[src/rtl/scan_pkg.sv]
// Shared types and constants for the scan index sequencer.
//   state_e : sequencer FSM states
//   MODE_*  : encodings of the 2-bit mode input
package scan_pkg;

  typedef enum logic [1:0] {
    ST_IDLE  = 2'd0,
    ST_SCAN  = 2'd1,
    ST_BLANK = 2'd2
  } state_e;

  localparam logic [1:0] MODE_UP   = 2'b00;
  localparam logic [1:0] MODE_DOWN = 2'b01;
  localparam logic [1:0] MODE_PP   = 2'b10;
  localparam logic [1:0] MODE_HOLD = 2'b11;

endpackage

[src/rtl/scan_index_sequencer_next_chan_finder.sv]
// Combinational search for the next eligible channel.
// A channel is eligible when its index is below N_CHAN and its skip bit is 0.
// Ports:
//   cur_idx       : index the search starts from (excluded from the forward search)
//   dir_down      : 0 = search upward, 1 = search downward
//   pingpong      : at an end, turn around instead of wrapping to the far end
//   skip_mask     : bit i = 1 skips channel i
//   next_idx      : selected channel
//   wrapped       : the search ran off the end (wrap-around or turnaround)
//   reverse       : ping-pong turnaround happened, direction must flip
//   none_eligible : no channel is eligible at all
// Starting the search from the far end (N_CHAN-1 upward, or 0 downward) makes
// the wrap path return the lowest/highest eligible channel, which is how the
// first channel of a scan is found.
module next_chan_finder
  import scan_pkg::*;
#(
  parameter int IDX_W  = 3,
  parameter int N_CHAN = 8
) (
  input  logic [IDX_W-1:0]      cur_idx,
  input  logic                  dir_down,
  input  logic                  pingpong,
  input  logic [2**IDX_W-1:0]   skip_mask,
  output logic [IDX_W-1:0]      next_idx,
  output logic                  wrapped,
  output logic                  reverse,
  output logic                  none_eligible
);

  localparam int NUM = 2**IDX_W;

  logic [NUM-1:0]   elig;
  logic             fwd_found;
  logic             back_found;
  logic [IDX_W-1:0] fwd_idx;
  logic [IDX_W-1:0] back_idx;
  logic [IDX_W-1:0] end_idx;

  always_comb begin
    elig = '0;
    for (int i = 0; i < NUM; i++) begin
      elig[i] = (i < N_CHAN) && !skip_mask[i];
    end
  end

  // fwd_*  : nearest eligible channel strictly ahead in the search direction
  // back_* : nearest eligible channel strictly behind (ping-pong turnaround)
  // end_idx: first eligible channel seen from the far end (wrap target)
  always_comb begin
    fwd_found  = 1'b0;
    back_found = 1'b0;
    fwd_idx    = '0;
    back_idx   = '0;
    end_idx    = '0;
    if (!dir_down) begin
      // Descending loop: the last hit is the lowest matching index.
      for (int i = NUM - 1; i >= 0; i--) begin
        if (elig[i] && (i > int'(cur_idx))) begin
          fwd_found = 1'b1;
          fwd_idx   = IDX_W'(i);
        end
        if (elig[i]) begin
          end_idx = IDX_W'(i);
        end
      end
      // Ascending loop: the last hit is the highest index below cur_idx.
      for (int i = 0; i < NUM; i++) begin
        if (elig[i] && (i < int'(cur_idx))) begin
          back_found = 1'b1;
          back_idx   = IDX_W'(i);
        end
      end
    end else begin
      for (int i = 0; i < NUM; i++) begin
        if (elig[i] && (i < int'(cur_idx))) begin
          fwd_found = 1'b1;
          fwd_idx   = IDX_W'(i);
        end
        if (elig[i]) begin
          end_idx = IDX_W'(i);
        end
      end
      for (int i = NUM - 1; i >= 0; i--) begin
        if (elig[i] && (i > int'(cur_idx))) begin
          back_found = 1'b1;
          back_idx   = IDX_W'(i);
        end
      end
    end
  end

  always_comb begin
    none_eligible = ~|elig;
    next_idx      = fwd_idx;
    wrapped       = 1'b0;
    reverse       = 1'b0;
    if (!fwd_found) begin
      wrapped = 1'b1;
      if (pingpong) begin
        reverse  = 1'b1;
        // Nothing behind either means cur_idx is the single eligible channel.
        next_idx = back_found ? back_idx : end_idx;
      end else begin
        next_idx = end_idx;
      end
    end
  end

endmodule

[src/rtl/scan_index_sequencer.sv]
// Scan index sequencer: drives idx/en of a one-hot channel decoder.
// Sweeps eligible channels (up, down, ping-pong or hold), holding en high for
// DWELL cycles per channel with BLANK low cycles between channels.
// Ports:
//   clk, rst  : clock, synchronous active-high reset
//   start     : begins a scan from IDLE (ignored elsewhere)
//   stop      : ends the scan at the next channel boundary
//   mode      : 00 up, 01 down, 10 ping-pong, 11 hold
//   skip_mask : bit i = 1 skips channel i
//   idx, en   : registered decoder index and enable
//   wrap      : one-cycle pulse when a sweep completes
//   busy      : high whenever the sequencer is not IDLE
module scan_index_sequencer
  import scan_pkg::*;
#(
  parameter int IDX_W  = 3,
  parameter int N_CHAN = 8,
  parameter int DWELL  = 4,
  parameter int BLANK  = 1
) (
  input  logic                clk,
  input  logic                rst,
  input  logic                start,
  input  logic                stop,
  input  logic [1:0]          mode,
  input  logic [2**IDX_W-1:0] skip_mask,
  output logic [IDX_W-1:0]    idx,
  output logic                en,
  output logic                wrap,
  output logic                busy
);

  localparam int CNT_MAX = (DWELL > BLANK) ? DWELL : BLANK;
  localparam int CNT_W   = (CNT_MAX > 1) ? $clog2(CNT_MAX) : 1;
  localparam logic [CNT_W-1:0] DWELL_LAST = CNT_W'(DWELL - 1);
  localparam logic [CNT_W-1:0] BLANK_LAST = (BLANK > 0) ? CNT_W'(BLANK - 1) : '0;

  state_e           state_q, state_d;
  logic [IDX_W-1:0] idx_q,   idx_d;
  logic             en_q,    en_d;
  logic             wrap_q,  wrap_d;
  logic             busy_q,  busy_d;
  logic [CNT_W-1:0] cnt_q,   cnt_d;
  logic             dir_q,   dir_d;   // ping-pong direction, 1 = down
  logic             stop_q,  stop_d;  // pending stop
  logic             hold_q,  hold_d;  // parked in hold mode

  logic             adv;
  logic             stop_pend;

  logic [IDX_W-1:0] nxt_idx;
  logic             nxt_wrap;
  logic             nxt_rev;
  logic             nxt_none;

  logic [IDX_W-1:0] first_cur;
  logic [IDX_W-1:0] first_idx;
  logic             first_none;
  logic             start_unused_wrap;
  logic             start_unused_rev;
  logic             start_unused;

  // Advance search from the current channel.
  next_chan_finder #(.IDX_W(IDX_W), .N_CHAN(N_CHAN)) u_next (
    .cur_idx       (idx_q),
    .dir_down      ((mode == MODE_PP) ? dir_q : (mode == MODE_DOWN)),
    .pingpong      (mode == MODE_PP),
    .skip_mask     (skip_mask),
    .next_idx      (nxt_idx),
    .wrapped       (nxt_wrap),
    .reverse       (nxt_rev),
    .none_eligible (nxt_none)
  );

  // First channel at start: search from the far end so the wrap path yields
  // the lowest (or, for down, highest) eligible channel.
  assign first_cur = (mode == MODE_DOWN) ? '0 : IDX_W'(N_CHAN - 1);

  next_chan_finder #(.IDX_W(IDX_W), .N_CHAN(N_CHAN)) u_first (
    .cur_idx       (first_cur),
    .dir_down      (mode == MODE_DOWN),
    .pingpong      (1'b0),
    .skip_mask     (skip_mask),
    .next_idx      (first_idx),
    .wrapped       (start_unused_wrap),
    .reverse       (start_unused_rev),
    .none_eligible (first_none)
  );

  assign start_unused = start_unused_wrap ^ start_unused_rev;

  assign stop_pend = stop_q | stop;

  always_comb begin
    state_d = state_q;
    idx_d   = idx_q;
    en_d    = en_q;
    wrap_d  = 1'b0;
    cnt_d   = cnt_q;
    dir_d   = dir_q;
    stop_d  = stop_q;
    hold_d  = hold_q;
    adv     = 1'b0;

    case (state_q)
      ST_IDLE: begin
        stop_d = 1'b0;
        hold_d = 1'b0;
        // stop beats start; a fully masked array cannot start.
        if (start && !stop && !first_none) begin
          state_d = ST_SCAN;
          en_d    = 1'b1;
          idx_d   = first_idx;
          cnt_d   = '0;
          dir_d   = 1'b0;
        end
      end
      ST_SCAN: begin
        stop_d = stop_pend;
        // In hold every cycle is a boundary so stop/mode act immediately.
        if (hold_q) begin
          adv = 1'b1;
        end else if (cnt_q == DWELL_LAST) begin
          if (BLANK == 0) begin
            adv = 1'b1;
          end else begin
            state_d = ST_BLANK;
            en_d    = 1'b0;
            cnt_d   = '0;
          end
        end else begin
          cnt_d = cnt_q + 1'b1;
        end
      end
      ST_BLANK: begin
        stop_d = stop_pend;
        if (cnt_q == BLANK_LAST) begin
          adv = 1'b1;
        end else begin
          cnt_d = cnt_q + 1'b1;
        end
      end
      default: begin
        state_d = ST_IDLE;
        en_d    = 1'b0;
      end
    endcase

    // Channel boundary: mode, mask and pending stop are only sampled here.
    if (adv) begin
      cnt_d = '0;
      if (stop_pend || nxt_none) begin
        state_d = ST_IDLE;
        en_d    = 1'b0;
        stop_d  = 1'b0;
        hold_d  = 1'b0;
      end else if (mode == MODE_HOLD) begin
        state_d = ST_SCAN;
        en_d    = 1'b1;
        hold_d  = 1'b1;
      end else if (hold_q) begin
        // Leaving hold: full dwell on the held channel before moving on.
        state_d = ST_SCAN;
        en_d    = 1'b1;
        hold_d  = 1'b0;
      end else begin
        state_d = ST_SCAN;
        en_d    = 1'b1;
        idx_d   = nxt_idx;
        wrap_d  = nxt_wrap;
        if (mode == MODE_PP) begin
          dir_d = nxt_rev ? ~dir_q : dir_q;
        end else begin
          dir_d = (mode == MODE_DOWN);
        end
      end
    end

    busy_d = (state_d != ST_IDLE);
  end

  always_ff @(posedge clk) begin
    if (rst) begin
      state_q <= ST_IDLE;
      idx_q   <= '0;
      en_q    <= 1'b0;
      wrap_q  <= 1'b0;
      busy_q  <= 1'b0;
      cnt_q   <= '0;
      dir_q   <= 1'b0;
      stop_q  <= 1'b0;
      hold_q  <= 1'b0;
    end else begin
      state_q <= state_d;
      idx_q   <= idx_d;
      en_q    <= en_d;
      wrap_q  <= wrap_d;
      busy_q  <= busy_d;
      cnt_q   <= cnt_d;
      dir_q   <= dir_d;
      stop_q  <= stop_d;
      hold_q  <= hold_d;
    end
  end

  assign idx  = idx_q;
  assign en   = en_q;
  assign wrap = wrap_q;
  assign busy = busy_q;

endmodule

[config.mk]
export PLATFORM = asap7
export DESIGN_NAME = scan_index_sequencer
export DESIGN_NICKNAME = d
export VERILOG_FILES = /design/src/rtl/scan_pkg.sv /design/src/rtl/scan_index_sequencer_next_chan_finder.sv /design/src/rtl/scan_index_sequencer.sv
export SDC_FILE = /design/constraint.sdc
export NUM_CORES = 1
export LEC_CHECK = 0
export ABC_AREA = 1
export BUFFER_PORTS_ARGS = -buffer_cell BUFx3_ASAP7_75t_R
export CAP_MARGIN = 10
export CORE_ASPECT_RATIO = 1.75
export CORE_MARGIN = 1.5
export CORE_UTILIZATION = 54
export CORNER = TC
export DETAILED_ROUTE_END_ITERATION = 12
export HOLD_SLACK_MARGIN = 15.0
export PLACE_DENSITY = 0.78
export SYNTH_ARGS = -nofsm -noshare
export SYNTH_HDL_FRONTEND = slang
export SYNTH_SLANG_ARGS = --single-unit
export TNS_END_PERCENT = 1
[constraint.sdc]
# times in ps, capacitances in fF
create_clock -name clk -period 270 [get_ports clk]
set_input_delay 40.5 -clock clk [delete_from_list [all_inputs] [get_ports clk]]
set_output_delay 40.5 -clock clk [all_outputs]
set_load 0.5 [all_outputs]
# ---- Word-level counts from Yosys, hierarchy flattened
# Index checks and enable logic that the tools add are counted.
dict set report word_totals {
  reg_bits 13
  wordCells 234
  in_bits 14
  output_inout_bits 6
}
dict set report op_classes {
  bitwise 3
  mux 128
  reduce_logical 51
  magnitude_cmp 28
  n_eq_ne 14
  n_addsub 1
}
# op n
set op_table {}
lappend op_table {{$mux 3} 52}
lappend op_table {{$mux 1} 61}
lappend op_table {{$logic_and 1x1->1} 30}
lappend op_table {{$gt 3x3->1 const A} 8}
lappend op_table {{$mux 2} 10}
lappend op_table {{$lt 3x3->1 const A} 6}
lappend op_table {{$gt 2x3->1 const A} 4}
lappend op_table {{$lt 1x3->1 const A} 4}
lappend op_table {{$lt 2x3->1 const A} 4}
lappend op_table {{$pmux 2 s3} 2}
lappend op_table {{$logic_not 1->1} 10}
lappend op_table {{$ne 3x3->1 const B} 3}
lappend op_table {{$eq 2x2->1 const B} 4}
lappend op_table {{$ne 2x2->1 const B} 4}
lappend op_table {{$reduce_and 4->1} 2}
lappend op_table {{$reduce_or 8->1} 1}
lappend op_table {{$gt 1x3->1 const A} 2}
lappend op_table {{$ne 6x6->1 const B} 1}
lappend op_table {{$reduce_or 5->1} 1}
lappend op_table {{$eq 2x1->1 const B} 2}
lappend op_table {{$logic_not 2->1} 2}
lappend op_table {{$pmux 1 s2} 2}
lappend op_table {{$reduce_or 2->1} 2}
lappend op_table {{$pmux 1 s3} 1}
lappend op_table {{6 further kinds} 7}

# ---- Depth between registers and ports, before layout
# Gate-level depths: netlist (run 1).
dict set report logic_depth {
  word_depth 19
  depth_mapped 11
  mapped_depth_nobuf 11
}

# ---- Modules after synthesis
# From an unflattened synthesis (run 1), not the netlist that was laid out.
dict set report unflattened {
  cells_unflattened 356
  area_unflattened_um2 37.646
}
# mod cells_per_inst seq_area_each_um2 n_inst area_each_um2
set modules_own_cells {}
lappend modules_own_cells {{next_chan_finder (u_next)} 123 0.000 1 13.428}
lappend modules_own_cells {scan_index_sequencer 125 3.791 1 13.355}
lappend modules_own_cells {{next_chan_finder (u_first)} 108 0.000 1 10.862}

# ---- Worst setup path after synthesis (run 1)
# OpenSTA, ideal clock, no wires.
dict set report synth_timing {
  path_type {reg2reg}
  start {reg idx_q[1] (netlist: idx[1])}
  end {reg idx_q[0] (netlist: idx[0])}
  setup_ps 20.7
  path_stages_with_launch 11
  required_ps 249.3
  path_buffers 1
  path_slack_ps -15.8
  synth_period_minus_slack_ps 285.8
  arrival_time_ps 265.1
  path_cell_list {DFFHQNx1 -> BUFx12f -> OAI21x1 -> AOI21x1 -> INVx2 -> NOR2x1 -> AOI21x1 -> NOR2x2 -> AOI21x1 -> OAI21x1 -> AOI21x1}
}
dict set report synth_between {
  elab_chain_cells 17
  elab_cells_between_ends 66
  classes_between {order compare (14); mux (38); reduce/logical (14)}
}
# element line_no
set synth_rtl {}
lappend synth_rtl {{start: declaration} scan_index_sequencer.sv:39} ;# logic [IDX_W-1:0] idx_q, idx_d;
lappend synth_rtl {{start signal: assignment} scan_index_sequencer.sv:195} ;# idx_q <= idx_d;
lappend synth_rtl {{$gt 3x3->1 / $lt 1x3->1 (equally long branches)} -}
lappend synth_rtl {{$logic_and 1x1->1, on equally long branches} -}
lappend synth_rtl {{$mux 3 (tied with other cells) (7 in series)} {scan_index_sequencer_next_chan_finder.sv:59, scan_index_sequencer_next_chan_finder.sv:85}}
lappend synth_rtl {{$mux 3 / $mux 1 (equally long branches)} scan_index_sequencer_next_chan_finder.sv:56} ;# if (!dir_down) begin
lappend synth_rtl {{$mux 3} scan_index_sequencer_next_chan_finder.sv:103} ;# next_idx = back_found ? back_idx : end_idx;
lappend synth_rtl {{$mux 3} scan_index_sequencer_next_chan_finder.sv:100} ;# if (pingpong) begin
lappend synth_rtl {{$mux 3 (*)} scan_index_sequencer_next_chan_finder.sv:98} ;# if (!fwd_found) begin
lappend synth_rtl {{$mux 3 (*)} scan_index_sequencer.sv:161} ;# end else if (hold_q) begin
lappend synth_rtl {{$mux 3 (*)} scan_index_sequencer.sv:157} ;# end else if (mode == MODE_HOLD) begin
lappend synth_rtl {{$mux 3 (*)} scan_index_sequencer.sv:152} ;# if (stop_pend || nxt_none) begin
lappend synth_rtl {{$mux 3 (*)} scan_index_sequencer.sv:150} ;# if (adv) begin
# Every way passes the cells marked *; elsewhere a longest branch is shown, timed or not.
# A chain may end at the register's enable or synchronous reset.

# ---- Worst setup path in the final report (run 1)
dict set report layout_timing {
  start {reg idx_q[2] (netlist: idx[2])}
  end {reg idx_q[0] (netlist: idx[0])}
}
# Same word-level chain as after synthesis.

==> flow_results.org, run 1 <==
** Placement
- Post-place instance area :: 32.0 sq um
- Placed Cells incl. Taps :: 362
- HPWL reported at the end of detailed placement :: 478 um
- During placement, the flow inserted port buffers numbering 19.
- Placer's final routability congestion estimate :: 0.545

** Timing
- Setup violations remaining at the end of the flow were counted as 2.
- Share of the cycle needed by the critical path after routing :: 101%
- Worst hold slack after final layout :: 26.9 ps
- Across the routed clock network, the largest skew measured is 3.03 ps.
- Worst relative slew slack :: 82.7%
- Across all setup checks in the final design, the least slack found is -2.13 ps.
- At the pin with the least slew margin, the transition time is 55.3 ps.
- RSZ-0062 raised after global routing :: yes
- Clock period minus final worst setup slack :: 272 ps
- Max-slew violation total from the final report :: 0
- Hold violation count in the final report :: 0
- Based on the critical path, the design can be clocked at up to 3670 MHz.

** Cells and area
- Counting the fill cells in the layout gives 274.
- The count of cells in the finished layout, fillers not included, comes to 369.
- Cells with a size suffix above 1 make up 37.3% of the layout.
- Final net count :: 318
- The number of antenna diodes in the final layout is 0.
- Area growth from synthesis to layout :: 27.0%
- Once layout is complete, the utilization of the core stands at 70.5%.
- Summing all non-filler instances in the final layout gives an area of 32.6 sq um.

** Clock network
- Clock-pin slew was measured on the worst setup and hold paths at 27 ps.
- The later pin in the worst-skew pair is clocked with a latency of 43 ps.
- The longest clock path from root to sink contains 2 buffers.
- Clock tree synthesis selected as its root buffer the cell BUFx2.
- Total number of clock tree sinks :: 13
- CTS built an H-tree with a depth of 1.
- TritonCTS created 3 clock buffers.
- CTS tree :: done

** Synth
- Count leader, synth :: INVx1
- The cell area that synthesis handed to floorplanning was 25.7 sq um.
- Seq/Total Area, Yosys :: 14.8%
- The most used flip-flop cell after synthesis is DFFHQNx1.
- When the netlist entered floorplanning its net count stood at 256.
- After synthesis, the share of flip-flops with an asynchronous set or reset is 0%.
- Synth top area cells :: DFFHQNx1 15%, AOI21x1 15%, NAND2x1 11%
- After synthesis, the netlist uses 28 different library cells.
- Of all cell types, the one taking the most synthesized area is DFFHQNx1.
- For this run, the number of Yosys warnings is 1.
- Top-area cell type share of the netlist area :: 14.8%
- Averaged over all synthesized cells, the footprint is 0.106 sq um.
- The cell count after synthesis came out at 242.
- The commonest cells after synthesis are 43 x INVx1, 32 x AOI21x1, 32 x NAND2x1.
- Flop and latch count out of synthesis :: 13

** Worst setup path
- Category of the critical setup timing path :: reg -> reg
- Type of element capturing the critical path :: register
- Across all register-to-register paths, the minimum setup slack is -2 ps.
- STA classifies the critical path startpoint as a register.
- CP Data Arrival Time :: 303 ps
- Required time of the critical path :: 301 ps
- Of all nets on the critical path, the largest fanout is 12.

** GRT
- Gr usage total :: 6.93%
- Global routing finished with a remaining overflow of 0.
- Pin count of the biggest net entering global routing :: 13
- First-pass GRT wire length :: 896 um
- Via count of the first global-routing pass :: 2151

** Die
- Num ports :: 20
- The die covers 99.5 sq um.
- Placeable core region :: 46.2 sq um
- After floorplanning, the core was divided into 33 placement rows.
- Initial cell density of the core :: 55.6%
- In this run the vertical extent of the chip is 12.1 um.
- The die is 8.21 um wide.

** Route
- Number of DRC markers in iteration 0 :: 22
- Vias per cell :: 5.37
- The routed design has 531 um of wire.
- The detail route stage leaves a number of antenna-violating nets equal to 0.
- After detailed routing, the number of remaining DRC violations is 0.
- The pre-antenna-repair detailed-routing pass consisted of 3 iterations.
- Summing over every cut layer, the via total after detailed routing is 1981.
- Avg WL per Cell :: 1.44 um

** Pwr
- Static power due to leakage :: 30.7 nW
- Worst VDD drop :: 3.37 mV
- Power per cell area :: 6000 mW/mm^2

** Run status
- Violated checks :: setup timing
- Outcome :: complete, but fails checks

** Job
- The tool flagged a number of max-cap violations equal to 0.

** Min path
- The worst hold path belongs to the class in -> reg.
-- repair_timing --
action / in CTS / in global routing
setup endpoints to repair: 4 / 5
hold buffers: 1 / 0
hold endpoints to repair: 2 / 0
setup buffers: 2 / 0
resized for setup: 1 / 0
pin swaps: 3 / 4
-- cell type report --
type / instances / area (sq um) / area share [%]
clock buffer: 4 / 0.292 / 0.895
inverter: 49 / 2.26 / 6.94
multi-input combinational: 173 / 18.5 / 56.7
sequential: 13 / 3.81 / 11.7
tap: 66 / 1.92 / 5.91
timing repair buffer: 64 / 5.82 / 17.9
-- report_power, final --
part	switching [mW]	internal (mW)	total, mW
logic	0.0536	0.0431	0.0968
registers	0.00227	0.0607	0.0630
clock network	0.0208	0.0151	0.0359
-- logic make-up (layout without fill, tap and decap cells) --
| kind of cell | Yosys count | in the layout | synth area share [%] |
|---|---|---|---|
| compound gates | 78 | 78 | 33.8 |
| simple gates | 95 | 95 | 38.0 |
| flops | 13 | 13 | 14.8 |
| buf+inv | 56 | 117 | 13.4 |
-- critical path, cell delays in order (launching register included) --
cell and delay [ps]:
DFFHQNx1 57, BUFx6f 31, OAI21x1 30, AOI21x1 29
INVx2 11, NOR2x1 13, AOI21x1 16, NOR2x2 22
INVx3 11, NAND2x1 13, OAI21x1 12, AOI21x1 13
-- flip-flops by register name (all words and copies together) (netlist names) --
signal	count
wrap	1
cnt_q	2
idx	3
dir_q	1
en	1
busy	1
stop_q	1
hold_q	1
state_q	2
-- final timing paths --
| check | startpoint | endpoint | depth (start not counted) |
|---|---|---|---|
| setup / recovery | idx[2] | idx[0] | 11 |
| hold / removal | rst | dir_q | 3 |
| setup reg to reg | idx[2] | idx[0] | 11 |
| hold reg to reg | en | en | 2 |
-- per-stage QoR --
step / setup WS, ps / TNS, ps / total power [mW]
2_1_floorplan: -14.2 / -41.2 / 0.135
3_3_place_gp: -1.73 / -3.44 / 0.160
3_5_place_dp: -4.50 / -10.4 / 0.161
4_1_cts: 0.0556 / 0 / 0.195
5_1_grt: -11.4 / -41.6 / 0.202
6_report: -2.13 / -2.85 / 0.196
-- metal layers --
layer | global-route usage, % | up-vias | part of all wire (%) | routed length (um)
M4 | 1.16 | 17 | 4.0 | 21
M3 | 19.1 | 45 | 65 | 346
M5 | 1.88 | 0 | 2.6 | 14
M7 | 0 | - | 0 | 0
M1 | - | 889 | - | -
M2 | 10.2 | 1030 | 28 | 148
M6 | 0 | 0 | 0 | 0
-- cells in the final DEF, fill, tap and decap left out, drive strengths merged --
| cell type | n |
|---|---|
| AND2 | 16 |
| AND3 | 4 |
| AND4 | 1 |
| AO21 | 12 |
| AO22 | 1 |
| AO32 | 1 |
| AOI21 | 32 |
| AOI211 | 1 |
| BUF | 68 |
| DFFHQN | 13 |
| INV | 49 |
| NAND2 | 35 |
| NAND3 | 5 |
| NOR2 | 28 |
| NOR3 | 3 |
| OA21 | 10 |
| OAI21 | 21 |
| OR3 | 3 |
Power figures use the tool's default switching activity.
==> run 2, diff against run 1 <==
--- a/config.mk
+++ b/config.mk
@@ -13,8 +13,10 @@
 export CORE_UTILIZATION = 54
 export CORNER = TC
 export DETAILED_ROUTE_END_ITERATION = 12
+export GPL_ROUTABILITY_DRIVEN = 0
 export HOLD_SLACK_MARGIN = 15.0
-export PLACE_DENSITY = 0.78
+export PLACE_DENSITY = 0.86
+export SETUP_SLACK_MARGIN = 2.0
 export SYNTH_ARGS = -nofsm -noshare
 export SYNTH_HDL_FRONTEND = slang
 export SYNTH_SLANG_ARGS = --single-unit
==> run 2 against run 1 <==
  * Die area is the same
  * Highest routed layer unchanged
  * Wire length grew 12%
  * Via count grew 9.5%
  * The flow still finishes with violations (setup timing)
  * Final area up 2.0%
  * Critical endpoint unchanged
  * Critical path type unchanged
  * Hold slack got worse by 2.3 ps
==> flow_results.org, run 2 (same netlist as run 1, synthesis figures left out) <==
** GRT
- The leftover overflow at the end of global routing is 0 (unchanged).
- Gr usage total :: 7.52% (+0.59 points)
- Pin count of the biggest net entering global routing :: 13 (unchanged)
- Via count of the first global-routing pass :: 2297 (+6.8%)
- First-pass GRT wire length :: 978 um (+9.2%)

** Timing
- The final critical-path required period is 279 ps (+6.62 ps).
- Final worst clock skew :: 3.13 ps (+0.105 ps)
- The max-slew violation count was 0 (unchanged).
- Hold violation count in the final report :: 0 (unchanged)
- The smallest setup slack after layout came to -8.75 ps (-6.62 ps).
- RSZ-0062 raised after global routing :: yes
- Share of the cycle needed by the critical path after routing :: 103% (+2.5 points)
- Final setup fails :: 4 (+2)
- Worst relative slew slack :: 82.3% (-0.46 points)
- Sum of negative setup slack :: -29.6 ps (-26.7 ps)
- The achievable clock frequency was 3590 MHz (-2.4%).
- The worst hold-check slack is 24.6 ps (-2.29 ps).
- Worst-margin pin slew :: 56.8 ps (+1.47 ps)

** Route
- Number of nets with antenna violations after routing :: 0 (unchanged)
- DR vias :: 2169 (+9.5%)
- DRC violations left :: 0 (unchanged)
- The final wirelength came to 595 um (+12%).
- The violation count after the first detailed-route iteration is 26 (+18%).
- Total iterations of the first detailed-routing run :: 4 (+1)
- The wire length per cell after detailed routing was 1.60 um (+11%).
- The ratio of routed vias to standard cells came to 5.82 (+8.3%).

** Pwr
- The maximum vdd drop was 2.22 mV (-34%).
- The power per standard cell area was 5920 mW/mm^2 (-1.4%).
- Total Power :: 0.197 mW (+0.49%)
- The static power due to leakage came to 32.5 nW (+5.9%).

** Worst setup path
- Required time of the critical path :: 301 ps (about the same)
- CP Data Arrival Time :: 309 ps (+6 ps)
- Series of cell instances along the critical path :: BUFx6f -> OAI21x1 -> BUFx6f -> NOR2x2 -> NOR2x2 -> NAND2x1 -> OAI21x1 -> NAND2x2 -> AOI21x1 -> OAI21x1 -> AOI21x1
- Critical path's largest stage delay :: 69 ps (+12 ps)
- Endpoint of the worst-slack reg-to-reg timing path :: idx[0]
- FF-to-FF setup slack :: -9 ps (-7 ps)
- Type of element capturing the critical path :: register
- The most numerous cell type found on the critical path is OAI21x1.
- STA classifies the critical path startpoint as a register.
- Category of the critical setup timing path :: reg -> reg
- The biggest fanout along the worst timing path is 5 (-7).
- The depth of the worst register-to-register path is 11 (unchanged).
- R2R Path Start :: idx[1]
- Critical-path cell with the highest stage delay :: DFFHQNx2

** Clock network
- The number of buffers created by CTS is 3 (unchanged).
- TritonCTS built the clock tree.
- The number of buffers on the longest clock path was 2 (unchanged).
- The clock transition at the registers of the reported paths is 24 ps (-3 ps).
- The number of H-tree levels was 1 (unchanged).
- Total number of clock tree sinks :: 13 (unchanged)
- The clock insertion delay at the later pin of the skew report came to 42 ps (about the same).
- Buffer type at the clock tree root :: BUFx2

** Cells and area
- Post-layout instance count excluding filler cells :: 373 (+1.1%)
- The antenna cell count came to 0 (unchanged).
- The library cells used most frequently in the layout, excluding fill and tap cells, are 59 x BUFx3, 42 x INVx1, 32 x NAND2x1, 32 x AOI21x1, 21 x OAI21x1.
- The final instance area was 33.2 sq um (+2.0%).
- The net total in the final layout is 322 (+1.3%).
- Area growth from synthesis to layout :: 29.5%
- Fill count :: 224 (-18%)
- Largest register FFs :: 3 (unchanged)
- The layout cell share with drive strength beyond 1 came to 39.1% (+1.8 points).
- Commonest non-fill, non-tap cell in the layout :: BUFx3
- Final Core Density :: 71.9% (+1.4 points)

** Die
- The count of standard-cell rows is 33 (unchanged).
- The effective utilization at floorplan was 55.6% (unchanged).
- Die H :: 12.1 um (unchanged)
- Num ports :: 20 (unchanged)
- DIE AREA :: 99.5 sq um (unchanged)
- Overall die width :: 8.21 um (unchanged)
- Placeable core region :: 46.2 sq um (unchanged)

** Job
- The reported max-cap violation count came to 0 (unchanged).

** Placement
- HPWL reported at the end of detailed placement :: 514 um (+7.5%)
- The number of placed cells counting well taps came to 360 (-0.55%).
- Count of buffers from port buffering :: 19 (unchanged)
- Post-place instance area :: 31.9 sq um (-0.18%)
- The post-place setup slack was -11.2 ps (-6.72 ps).

** Run status
- Violated checks :: setup timing
- Outcome :: complete, but fails checks

** Min path
- Min-Delay Path Class :: in -> reg
- Min-Delay Endpoint :: dir_q
- Startpoint of the worst hold path :: rst
- The depth of the worst hold-timing path came to 3 (unchanged).
-- run 2: cell count changes in the layout (fill, tap and decap cells not counted) --
cell and delta:
BUFx4f +1, BUFx6f +3, DFFHQNx1 -1, DFFHQNx2 +1
INVx1 -1, INVx2 +1, NAND2x1 +1, NAND2x2 -1
NOR2x1 -2, NOR2x2 +2
-- run 2: final cells by class --
cell class / count / area, sq um / area share, %
Tap cell: 66 / 1.92 / 5.79
Multi-Input combinational cell: 173 / 18.5 / 55.8
Timing Repair Buffer: 68 / 6.37 / 19.2
Clock buffer: 4 / 0.292 / 0.878
Sequential cell: 13 / 3.82 / 11.5
Inverter: 49 / 2.27 / 6.85
-- run 2: worst max path at each step --
stage / from / endpoint / slack (ps) / cells past startpoint
3_3_place_gp: idx[1] / idx[2] / -8 / 10
2_1_floorplan: idx[1] / idx[0] / -14 / 10
3_5_place_dp: idx[2] / idx[0] / -11 / 12
4_1_cts: idx[1] / idx[0] / -5 / 11
6_report: idx[1] / idx[0] / -9 / 11
5_1_grt: idx[1] / idx[0] / -17 / 11
-- run 2: what timing repair did --
item                                    CTS  global route
endpoints found under the setup margin    4             8
cloned                                    2             0
setup buffers                             6             0
gates resized for setup                   5             2
pin swaps                                 4             0
hold endpoints to repair                  2             0
hold buffers                              1             0
-- run 2: power by group --
part           internal, mW  switching, mW  leakage (nW)
Combinational        0.0443         0.0553          29.2
Clock                0.0150         0.0187         0.273
Sequential           0.0608        0.00240          3.00
-- run 2: layer usage --
metal	routed length (um)	vias to the layer above	track usage (%)	share of wire [%]
M7	0	-	0	0
M6	0	0	0	0
M5	19	0	1.88	3.2
M4	35	23	1.07	5.9
M3	386	95	20.5	65
M2	154	1155	11.5	26
M1	-	896	-	-
-- run 2: worst max-delay path: cells and delay by family (launching register included) --
kind                   cells  cell delay, ps
DFF                        1              69
and+or+nand+nor            4              56
buffers and inverters      2              51
AOI/OAI and AO/OA          5              89
==> run 3, diff against run 2 <==
--- a/config.mk
+++ b/config.mk
@@ -16,6 +16,7 @@
 export GPL_ROUTABILITY_DRIVEN = 0
 export HOLD_SLACK_MARGIN = 15.0
 export PLACE_DENSITY = 0.86
+export RECOVER_POWER = 50
 export SETUP_SLACK_MARGIN = 2.0
 export SYNTH_ARGS = -nofsm -noshare
 export SYNTH_HDL_FRONTEND = slang
==> run 3 against run 2 <==
  * The run still ends with setup timing unresolved
  * Final cell count unchanged
  * Combinational power hardly changed
  * Via count shrank 0.32%
  * First-iteration DRC count increased by 31%
  * Register-to-register slack about the same
  * Power about the same
  * Wire length stayed put
  * Global-route usage stayed put
  * Critical path type unchanged
  * Critical endpoint unchanged
  * Highest routed layer unchanged
==> flow_results.org, run 3 (same netlist as run 1, synthesis figures left out) <==
** Placement
- The post-place setup slack was -11.2 ps (unchanged).
- HPWL reported at the end of detailed placement :: 514 um (unchanged)
- The number of buffers inserted by port buffering was 19 (unchanged).

** GRT
- Via count of the first global-routing pass :: 2297 (unchanged)
- The largest net degree at the start of global routing is 13 (unchanged).
- Gr usage total :: 7.52% (unchanged)
- The leftover overflow at the end of global routing is 0 (unchanged).
- First-pass GRT wire length :: 978 um (unchanged)

** Worst setup path
- Category of the critical setup timing path :: reg -> reg
- The data arrival time of the critical path is 309 ps (about the same).
- The signal on the critical path passes through BUFx6f -> OAI21x1 -> BUFx6f -> NOR2x2 -> NOR2x2 -> NAND2x1 -> OAI21x1 -> NAND2x2 -> AOI21x1 -> OAI21x1 -> AOI21x1.
- Type of element capturing the critical path :: register
- The biggest fanout along the worst timing path is 5 (unchanged).
- The biggest cell delay along the critical path came to 69 ps (about the same).
- The data required time of the critical path came to 301 ps (about the same).
- Buffers & Inverters on Critical Path :: 2 (unchanged)
- Largest delay share family, worst path :: compound AO/OA/AOI/OAI gates
- The cell that appears most often on the critical path is OAI21x1.
- Type of origin of the critical path :: register
- Among all stages on the critical path, the largest delay is contributed by DFFHQNx2.

** Timing
- The max-slew violation count came to 0 (unchanged).
- The setup TNS came to -29.7 ps (-0.113 ps).
- The smallest setup slack after layout is -8.45 ps (+0.297 ps).
- Hold violation count in the final report :: 0 (unchanged)
- The achievable clock frequency was 3590 MHz (+0.11%).
- The worst slew slack as a fraction of its limit came to 82.1% (-0.20 points).
- The final period utilization is 103% (-0.11 points).
- Worst-margin pin slew :: 57.4 ps (+0.649 ps)
- Final setup fails :: 5 (+1)
- The final critical-path required period is 278 ps (-0.297 ps).
- Final worst clock skew :: 3.33 ps (+0.199 ps)
- Setup repair after global routing could not meet its margin everywhere.

** Route
- The ratio of routed vias to standard cells is 5.80 (-0.32%).
- The wire length per cell after detailed routing came to 1.60 um (unchanged).
- The post-detailed-route count of antenna-violating nets was 0 (unchanged).
- The detailed-router iteration count before antenna repair was 4 (unchanged).
- The DRC violation count after routing was 0 (unchanged).
- The final wirelength came to 595 um (unchanged).
- The via count of the routed design came to 2162 (-0.32%).
- Number of DRC markers in iteration 0 :: 34 (+31%)

** Cells and area
- Register area :: 3.82 sq um (unchanged)
- The net total in the final layout came to 322 (unchanged).
- The filler cell count came to 225 (+0.45%).
- Largest register FFs :: 3 (unchanged)
- Fraction of final layout cells with drive strength greater than 1 :: 39.1% (unchanged)
- The library cell used most frequently in the layout, excluding fill and tap cells, is BUFx3.
- The top cell types in the final layout, fill and taps aside, are 55 x BUFx3, 42 x INVx1, 32 x NAND2x1, 32 x AOI21x1, 21 x OAI21x1.
- The antenna cell count is 0 (unchanged).
- Area growth from synthesis to layout :: 29.3%
- Multi-input combinational cell area :: 18.5 sq um (unchanged)

** Die
- The effective utilization at floorplan is 55.6% (unchanged).
- DIE AREA :: 99.5 sq um (unchanged)
- Placeable core region :: 46.2 sq um (unchanged)
- Die H :: 12.1 um (unchanged)
- The count of standard-cell rows came to 33 (unchanged).
- The die outline width came to 8.21 um (unchanged).
- Num ports :: 20 (unchanged)

** Pwr
- The static power due to leakage came to 32.3 nW (-0.71%).
- Power per cell area :: 5920 mW/mm^2 (+0.13%)
- The maximum vdd drop came to 2.22 mV (about the same).
- Total Power :: 0.196 mW (about the same)

** Clock network
- Inserted Clock Buffers :: 3 (unchanged)
- TritonCTS built the clock tree.
- Clock-pin transition on the worst setup and hold timing paths :: 25 ps (about the same)
- Total number of clock tree sinks :: 13 (unchanged)
- The clock insertion delay at the later pin of the skew report is 43 ps (about the same).
- The tree is rooted in a BUFx2.
- Number of levels the H-tree was split into :: 1 (unchanged)
- The number of buffers on the longest clock path was 2 (unchanged).

** Min path
- The min-delay analysis places its worst path in the category in -> reg.

** Run status
- Violated checks :: setup timing
- Outcome :: complete, but fails checks

** Job
- The reported max-cap violation count is 0 (unchanged).
-- run 3: cell count changes in the layout (fill, tap and decap cells not counted) --
cell	previous run	this run
BUFx3	59	55
BUFx2	5	9
-- run 3: layout make-up --
class | instances | area share [%]
clock buffers | 4 | 0.879
inverters | 49 | 6.86
multi-input cells | 173 | 55.9
flip-flops and latches | 13 | 11.5
well taps | 66 | 5.80
repair buffers | 68 | 19.0
-- run 3: power breakdown --
group          switching, mW  internal (mW)
registers            0.00240         0.0608
logic                 0.0553         0.0440
clock network         0.0189         0.0150
-- run 3: routing by layer --
| layer | track usage (%) | up-vias | wire length, um | part of all wire, % |
|---|---|---|---|---|
| M5 | 1.88 | 0 | 18 | 3.0 |
| M4 | 1.07 | 23 | 34 | 5.7 |
| M7 | 0 | - | 0 | 0 |
| M2 | 11.5 | 1150 | 154 | 26 |
| M1 | - | 896 | - | - |
| M3 | 20.5 | 93 | 387 | 65 |
| M6 | 0 | 0 | 0 | 0 |
-- run 3: timing repair --
action / 4_1_cts / 5_1_grt
setup buffers: 6 / 0
hold endpoints to repair: 2 / 0
pin swaps: 4 / 0
gates resized for setup: 5 / 2
hold buffers: 1 / 0
cloned: 2 / 0
endpoints found under the setup margin: 4 / 8
-- run 3: metrics by stage --
step	instances	instance area [sq um]	hold slack (ps)	utilization, %
after floorplan	242	25.7	60.4	-
after global placement	360	31.9	57.8	69.1
after detailed placement	360	31.9	58.5	69.1
after CTS	373	33.2	25.4	71.9
after global routing	373	33.2	24.7	71.8
final	373	33.2	24.2	71.8
-- run 3: worst register-to-register path, stage delays in order, from the launching register on --
cell	delay (ps)
DFFHQNx2	69
BUFx6f	26
OAI21x1	25
BUFx6f	26
NOR2x2	12
NOR2x2	12
NAND2x1	12
OAI21x1	19
NAND2x2	20
AOI21x1	20
OAI21x1	14
AOI21x1	13
-- run 3: path summary, 6_finish.rpt --
path / slack, ps / depth (start not counted) / start / end
worst max-delay path: -8 / 11 / idx[1] / idx[0]
worst min-delay path: 24 / 3 / rst / en
worst min register to register: 71 / 2 / en / en
worst max register to register: -8 / 11 / idx[1] / idx[0]
